<file path="src/rtl/multicycle_control_fsm.sv">
// Multi-cycle core sequencer: walks each instruction through fetch/decode/execute/
// memory/writeback and drives datapath mux selects, write enables and ALUOp.
module multicycle_control_fsm #(
   parameter int ALUOP_WIDTH = 3
) (
   input  logic                   clk,
   input  logic                   rst,
   input  logic [6:0]             opcode,
   input  logic                   mem_ready,
   output logic                   pc_write,
   output logic                   branch_en,
   output logic                   ir_write,
   output logic                   reg_write,
   output logic                   mem_req,
   output logic                   mem_we,
   output logic                   adr_src,
   output logic [1:0]             alu_src_a,
   output logic [1:0]             alu_src_b,
   output logic [1:0]             result_src,
   output logic [ALUOP_WIDTH-1:0] ALUOp,
   output logic                   illegal_instr
);

   localparam logic [3:0] S_FETCH   = 4'd0;
   localparam logic [3:0] S_DECODE  = 4'd1;
   localparam logic [3:0] S_MEM_ADR = 4'd2;
   localparam logic [3:0] S_MEM_RD  = 4'd3;
   localparam logic [3:0] S_MEM_WB  = 4'd4;
   localparam logic [3:0] S_MEM_WR  = 4'd5;
   localparam logic [3:0] S_EXEC_R  = 4'd6;
   localparam logic [3:0] S_EXEC_I  = 4'd7;
   localparam logic [3:0] S_ALU_WB  = 4'd8;
   localparam logic [3:0] S_BRANCH  = 4'd9;
   localparam logic [3:0] S_JAL     = 4'd10;
   localparam logic [3:0] S_JALR    = 4'd11;
   localparam logic [3:0] S_LUI     = 4'd12;
   localparam logic [3:0] S_AUIPC   = 4'd13;
   localparam logic [3:0] S_JALR_WB = 4'd14;

   localparam logic [6:0] OP_LOAD  = 7'b0000011;
   localparam logic [6:0] OP_STORE = 7'b0100011;
   localparam logic [6:0] OP_R     = 7'b0110011;
   localparam logic [6:0] OP_I     = 7'b0010011;
   localparam logic [6:0] OP_BR    = 7'b1100011;
   localparam logic [6:0] OP_JAL   = 7'b1101111;
   localparam logic [6:0] OP_JALR  = 7'b1100111;
   localparam logic [6:0] OP_LUI   = 7'b0110111;
   localparam logic [6:0] OP_AUIPC = 7'b0010111;

   localparam logic [ALUOP_WIDTH-1:0] ALU_RI   = ALUOP_WIDTH'(0);
   localparam logic [ALUOP_WIDTH-1:0] ALU_JALR = ALUOP_WIDTH'(1);
   localparam logic [ALUOP_WIDTH-1:0] ALU_S    = ALUOP_WIDTH'(2);
   localparam logic [ALUOP_WIDTH-1:0] ALU_SB   = ALUOP_WIDTH'(3);
   localparam logic [ALUOP_WIDTH-1:0] ALU_U    = ALUOP_WIDTH'(4);
   localparam logic [ALUOP_WIDTH-1:0] ALU_UJ   = ALUOP_WIDTH'(5);

   logic [3:0] state_q, state_d;

   always_ff @(posedge clk or posedge rst) begin
      if (rst) state_q <= S_FETCH;
      else     state_q <= state_d;
   end

   always_comb begin
      state_d       = state_q;
      pc_write      = 1'b0;
      branch_en     = 1'b0;
      ir_write      = 1'b0;
      reg_write     = 1'b0;
      mem_req       = 1'b0;
      mem_we        = 1'b0;
      adr_src       = 1'b0;
      alu_src_a     = 2'd0;
      alu_src_b     = 2'd0;
      result_src    = 2'd0;
      ALUOp         = ALU_RI;
      illegal_instr = 1'b0;
      case (state_q)
         S_FETCH: begin
            // PC+4 goes through the U-class (plain ADD) path
            mem_req   = 1'b1;
            alu_src_b = 2'd2;
            ALUOp     = ALU_U;
            if (mem_ready) begin
               ir_write = 1'b1;
               pc_write = 1'b1;
               state_d  = S_DECODE;
            end
         end
         S_DECODE: begin
            alu_src_a = 2'd1;
            alu_src_b = 2'd1;
            ALUOp     = ALU_UJ;
            case (opcode)
               OP_LOAD, OP_STORE: state_d = S_MEM_ADR;
               OP_R:              state_d = S_EXEC_R;
               OP_I:              state_d = S_EXEC_I;
               OP_BR:             state_d = S_BRANCH;
               OP_JAL:            state_d = S_JAL;
               OP_JALR:           state_d = S_JALR;
               OP_LUI:            state_d = S_LUI;
               OP_AUIPC:          state_d = S_AUIPC;
               default: begin
                  illegal_instr = 1'b1;
                  state_d       = S_FETCH;
               end
            endcase
         end
         S_MEM_ADR: begin
            alu_src_a = 2'd2;
            alu_src_b = 2'd1;
            ALUOp     = ALU_S;
            state_d   = opcode[5] ? S_MEM_WR : S_MEM_RD;
         end
         S_MEM_RD: begin
            mem_req = 1'b1;
            adr_src = 1'b1;
            if (mem_ready) state_d = S_MEM_WB;
         end
         S_MEM_WB: begin
            reg_write  = 1'b1;
            result_src = 2'd1;
            state_d    = S_FETCH;
         end
         S_MEM_WR: begin
            mem_req = 1'b1;
            mem_we  = 1'b1;
            adr_src = 1'b1;
            if (mem_ready) state_d = S_FETCH;
         end
         S_EXEC_R: begin
            alu_src_a = 2'd2;
            state_d   = S_ALU_WB;
         end
         S_EXEC_I: begin
            alu_src_a = 2'd2;
            alu_src_b = 2'd1;
            state_d   = S_ALU_WB;
         end
         S_ALU_WB: begin
            reg_write = 1'b1;
            state_d   = S_FETCH;
         end
         S_BRANCH: begin
            alu_src_a = 2'd2;
            ALUOp     = ALU_SB;
            branch_en = 1'b1;
            state_d   = S_FETCH;
         end
         S_JAL: begin
            alu_src_a  = 2'd1;
            alu_src_b  = 2'd2;
            ALUOp      = ALU_UJ;
            reg_write  = 1'b1;
            result_src = 2'd2;
            pc_write   = 1'b1;
            state_d    = S_FETCH;
         end
         S_JALR: begin
            alu_src_a  = 2'd2;
            alu_src_b  = 2'd1;
            ALUOp      = ALU_JALR;
            pc_write   = 1'b1;
            result_src = 2'd2;
            state_d    = S_JALR_WB;
         end
         S_JALR_WB: begin
            // link write of old PC+4, after the PC has already been redirected
            alu_src_a  = 2'd1;
            alu_src_b  = 2'd2;
            ALUOp      = ALU_UJ;
            reg_write  = 1'b1;
            result_src = 2'd2;
            state_d    = S_FETCH;
         end
         S_LUI: begin
            alu_src_b = 2'd1;
            ALUOp     = ALU_U;
            state_d   = S_ALU_WB;
         end
         S_AUIPC: begin
            alu_src_a = 2'd1;
            alu_src_b = 2'd1;
            ALUOp     = ALU_U;
            state_d   = S_ALU_WB;
         end
         default: state_d = S_FETCH;
      endcase
      // outputs are forced quiet for the whole reset assertion, not just after the edge
      if (rst) begin
         pc_write      = 1'b0;
         branch_en     = 1'b0;
         ir_write      = 1'b0;
         reg_write     = 1'b0;
         mem_req       = 1'b0;
         mem_we        = 1'b0;
         adr_src       = 1'b0;
         alu_src_a     = 2'd0;
         alu_src_b     = 2'd0;
         result_src    = 2'd0;
         ALUOp         = ALU_RI;
         illegal_instr = 1'b0;
      end
   end

endmodule
</file>
<file path="config.mk">
export PLATFORM = ihp-sg13g2
export DESIGN_NAME = multicycle_control_fsm
export DESIGN_NICKNAME = d
export VERILOG_FILES = /design/src/rtl/multicycle_control_fsm.sv
export SDC_FILE = /design/constraint.sdc
export NUM_CORES = 1
export LEC_CHECK = 0
export BUFFER_PORTS_ARGS = -buffer_cell sg13g2_buf_2
export CORE_AREA = 20 20 83 86
export DETAILED_ROUTE_END_ITERATION = 7
export DIE_AREA = 0 0 103 106
export GPL_TIMING_DRIVEN = 0
export HOLD_SLACK_MARGIN = 0.05
export PLACE_DENSITY = 0.61
export SYNTH_ARGS = -nofsm -noshare
export SYNTH_HDL_FRONTEND = slang
export SYNTH_SLANG_ARGS = --single-unit
</file>
<file path="constraint.sdc">
create_clock -name clk -period 0.95 [get_ports clk]
set_input_delay 0.095 -clock clk [delete_from_list [all_inputs] [get_ports clk]]
set_output_delay 0.095 -clock clk [all_outputs]
set_load 0.05 [all_outputs]
</file>
==> results of run 1 <==
timing repair:
| action | CTS | global route |
|---|---|---|
| endpoints found under the setup margin | 21 | 21 |
| resized for setup | 90 | 27 |
| gates cloned | 0 | 0 |
| setup buffers | 34 | 15 |
| pin swaps | 31 | 28 |
how the worst max path moves through the flow:
stage	end
floorplan	adr_src
global placement	reg_write
detailed placement	reg_write
CTS	adr_src
global route	alu_src_b[0]
finish	alu_src_b[0]
area by class of cell:
cell class | instances | area share, %
multi-input combinational | 85 | 37.2
clock buffer | 3 | 0.972
sequential | 4 | 7.19
inverter | 6 | 2.27
buffer | 6 | 3.95
timing repair buffer | 84 | 48.4
Yosys cell counts (all sizes together) (2+ instances only):
master | count | area share (%)
a21oi | 5 | 4.0
a22oi | 4 | 3.8
and3 | 2 | 2.2
buf | 7 | 7.6
dfrbpq | 4 | 17
inv | 6 | 3.5
nand2 | 8 | 5.1
nand2b | 6 | 5.2
nand3 | 2 | 1.6
nand3b | 2 | 2.2
nor2 | 16 | 10
nor3 | 9 | 7.1
nor4 | 10 | 10
o21ai | 10 | 7.9
or2 | 3 | 2.4
xnor2 | 2 | 2.5
report_power, final:
part           switching [mW]  internal (mW)
Combinational            1.50           1.81
Sequential             0.0480          0.331
Clock                  0.0443         0.0616
Total                    1.59           2.20
routing by layer:
layer   wire (um)  part of all wire, %
Metal5          0                    0
Metal3       1900                   35
Metal4        360                  6.6
Metal2       3210                   59
worst register-to-register path: stages, from the launching register on:
cell	delay [ns]
dfrbpq_2	0.22
buf_2	0.09
xor2_1	0.18
mux2_1	0.17
buf_2	0.10
buf_2	0.09
nor3_2	0.03
o21ai_1	0.07
cells by family after synthesis:
logic type | Yosys count | synth area share, %
and+or+nand+nor | 60 | 48.4
xor gates and xnor gates | 3 | 3.80
muxes | 1 | 1.58
buffers and inverters | 13 | 11.1
DFF | 4 | 17.1
AOI/OAI and AO/OA | 21 | 18.0
==> reports/results.ini, run 1 <==
[outcome]
status=finished with violations
violations=setup timing

[grt]
metal2_usage_pct=20.0
grt_pass1_wl_mm=7.87
grt_max_degree=9
grtUsagemetal4_pct=0.920
busiest_layer=Metal2
use_metal3_pct=7.87
grt-ovfl-total=0
grt_pass1_vias=1098
antenna_found_initial=0
grt_usage_pct=6.68

[layout]
final_common_cell=buf_8
drive_gt1_share_pct=55.9
largest_reg_flops=4
finalNonFillerCells=188
syn2layout_area_growth_pct=144
fillers=159
reg.largest.list=state_q (4)
final_util_pct=74.2
final_area_sq_mm=0.00280
seq_area_sq_um=201
top_register=state_q
multi_input_area_sq_mm=0.00104
diodes=0
final_cell_mix=buf_8 (30), buf_1 (28), buf_2 (26)
layout.nets=200

[setup_path]
slowest_delay_ns=0.22
r2r_end=state_q[2]
arrival_ns=1.05
required_ns=0.85
r2r_start=state_q[0]
slowest_stage=dfrbpq_2
worst_r2r_path_depth=7
crit_start=state_q[0]
start_kind=register
cp.depth=7
end_kind=output port
cpLargestDelayFamily=buffers and inverters
crit_path_cell_trace=buf_2 -> xor2_1 -> buf_1 -> o21ai_1 -> nor2_1 -> nor3_2 -> buf_8
worst-setup-path-type=register to output port
cp_max_fo=4
rrSetupSlack_ns=-0.12
path_buf_inv=3

[place]
place.gp.congestion=0.522
dpl-instance-area_sq_mm=0.00157
dp_cells=137
hpwl_mm=2.87
pre_cts_slack_ns=-0.325
port_buffers=26

[sta]
worstMarginPinSlew_ns=0.187
slew_headroom_pct=92.5
setup_viol=21
rsz0062_at_grt=true
finalWorstSetupSlack_ns=-0.191
hold_violations=0
whs_ns=0.215
clock_skew_ns=0.00159
slew_violations=0
drv_fanout=0
fmax_mhz=877
tns_ns=-2.63
fin_crit_sh_pct=120
layout_min_cycle_time_ns=1.14

[synth]
synthDistinctLibCells=29
synth_top_flop_cell=dfrbpq_1
seq_area_frac_synth_pct=17.1
yosysWarnings=1
syn-mean-instance-area_sq_um=11.2
netlist_area_sq_mm=0.00115
synth_fp_nets=112
syn_inst=102
ys_seq_elements=4

[min_path]
min_to=state_q[2]
min_path_type=input port to register
hold_depth=3
min-delay-start=opcode[4]

[route]
via_per_inst=6.13
drtIter0Drc=69
drc=0
route.detailed.wl_per_inst_um=29.1
drtPass1Iterations=4
dr_total_vias=1153
ant_nets=0
wl_mm=5.48

[job]
cap_viol_max_count=0

[floorplan]
die_area_sq_mm=0.0109
core_area_sq_mm=0.00377
fp.dieH_um=106
start_util_pct=30.4
taps=0
rows=16
num_io_pins=27
die_width_um=103

[clocking]
clock_sinks=4
htreeDepth=1
cts_max_path_buffers=2
root_buffer=buf_2
path_clk_slew_ns=0.03
tritoncts=built
holdBufCountCts=0
clock_latency_ns=0.14
cts-buffers-inserted=3

[power_and_ir_drop]
vdd_ir_drop_max_v=0.00617
p_per_area_mw_per_mm2=1360
total_power_mw=3.80
p_leak_nw=101

Note: power is estimated with default switching activity, not from simulation.
==> inputs of run 2 (changes only) <==
CELL_PAD_IN_SITES_DETAIL_PLACEMENT = 1   (was unset)
CELL_PAD_IN_SITES_GLOBAL_PLACEMENT = 1   (was unset)
PLACE_DENSITY = 0.78   (was 0.61)
==> reports/results.ini, run 2 (same netlist as run 1, synthesis figures left out) <==
[min_path]
hold_depth=3
min_to=state_q[2]
min-delay-start=opcode[4]
min_path_type=input port to register

[layout]
reg.largest.list=state_q (4)
syn2layout_area_growth_pct=134
fillers=241
drive_gt1_share_pct=54.5
layout.nets=188
diodes=0
final_cell_mix=buf_8 (29), buf_1 (25), buf_2 (19)
largest_reg_flops=4
top_register=state_q
final_common_cell=buf_8
finalNonFillerCells=176

[route]
drc=0
via_per_inst=6.58
drtIter0Drc=103
wl_mm=6.21
dr_total_vias=1158
ant_nets=0
route.detailed.wl_per_inst_um=35.3
drtPass1Iterations=4

[clocking]
clock_latency_ns=0.15
tritoncts=built
root_buffer=buf_2
cts-buffers-inserted=3
clock_sinks=4
path_clk_slew_ns=0.04
htreeDepth=1
cts_max_path_buffers=2

[grt]
grt_pass1_vias=1051
grt-ovfl-total=0
grt_pass1_wl_mm=8.07
antenna_found_initial=0
grt_usage_pct=6.90
grt_max_degree=9

[floorplan]
core_area_sq_mm=0.00377
die_width_um=103
rows=16
taps=0
num_io_pins=27
start_util_pct=30.4
fp.dieH_um=106
die_area_sq_mm=0.0109

[power_and_ir_drop]
p_leak_nw=83.7
vdd_ir_drop_max_v=0.0236
combPwrFrac_pct=86.7
power.share.clock_pct=3.2
p_seq_share_pct=10.1
total_power_mw=3.76
intPower_mw=2.13
power_switching_mw=1.63
switching_share_pct=43.4
p_per_area_mw_per_mm2=1400

[place]
pre_cts_slack_ns=-0.339
dp_cells=137
hpwl_mm=3.13
port_buffers=26
place.gp.congestion=0.529

[setup_path]
r2r_end=state_q[0]
worst_r2r_path_depth=8
cp_max_fo=4
end_kind=output port
rrSetupSlack_ns=-0.18
r2r_start=state_q[1]
required_ns=0.85
start_kind=register
worst-setup-path-type=register to output port
arrival_ns=1.08

[sta]
slew_violations=0
hold_violations=0
fmax_mhz=850
worstMarginPinSlew_ns=0.201
clock_skew_ns=0.00242
fin_crit_sh_pct=124
slew_headroom_pct=92.0
whs_ns=0.231
layout_min_cycle_time_ns=1.18
rsz0062_at_grt=true
drv_fanout=0
finalWorstSetupSlack_ns=-0.226
setup_viol=21

[job]
cap_viol_max_count=0

[outcome]
violations=setup timing
status=finished with violations

-- run 2: cell count changes in the layout (fill, tap and decap cells not counted), sizes merged --
| cell | previous run | this run |
|---|---|---|
| buf | 93 | 81 |
-- run 2: stage by stage --
step | instance area, sq um | util [%] | TNS, ns
after global routing | 2690 | 71.3 | -4.36
after detailed placement | 1570 | 41.5 | -4.65
after global placement | 1500 | 39.8 | -0.195
final | 2690 | 71.3 | -3.21
after CTS | 2410 | 63.8 | -1.63
after floorplan | 1260 | - | -0.0916
-- run 2: layout make-up --
type | count | area (sq um) | area share (%)
Sequential cell | 4 | 203 | 7.56
Multi-Input combinational cell | 85 | 1020 | 38.0
Timing Repair Buffer | 72 | 1250 | 46.4
Inverter | 6 | 63.5 | 2.36
Buffer | 6 | 125 | 4.66
Clock buffer | 3 | 27.2 | 1.01
-- run 2: timing repair --
action	CTS	global route
setup buffers	24	13
hold buffers	0	0
endpoints found under the setup margin	21	21
cloned	0	0
pin swaps	27	21
gates resized for setup	86	24
-- run 2: worst max-delay path, cell delays in order (launching register included) --
cell and delay [ns]:
dfrbpq_2 0.21, buf_8 0.09, buf_16 0.08, nand3b_1 0.15, o21ai_1 0.09, nor2_1 0.08, nor3_2 0.11, buf_8 0.12
-- run 2: layer usage --
layer	vias up	GRT usage (%)	routed length [um]
Metal4	0	0	518
Metal1	511	-	-
Metal5	-	0	0
Metal2	568	21.7	3390
Metal3	79	8.03	2300
-- run 2: how the worst max path moves through the flow --
stage,depth (start not counted),from,end
after CTS,8,state_q[2],adr_src
after global placement,6,state_q[0],alu_src_b[0]
after global routing,7,state_q[2],alu_src_b[0]
after detailed placement,8,state_q[1],ALUOp[1]
final,7,state_q[2],alu_src_b[0]
after floorplan,5,state_q[2],adr_src
-- run 2: power groups by stage --
stage	Sequential [mW]	Combinational, mW	Clock, mW
3_5_place_dp	0.354	1.53	0
3_3_place_gp	0.352	1.43	0
6_report	0.379	3.26	0.122
4_1_cts	0.368	2.65	0.104
5_1_grt	0.384	3.41	0.131
2_1_floorplan	0.347	1.12	0
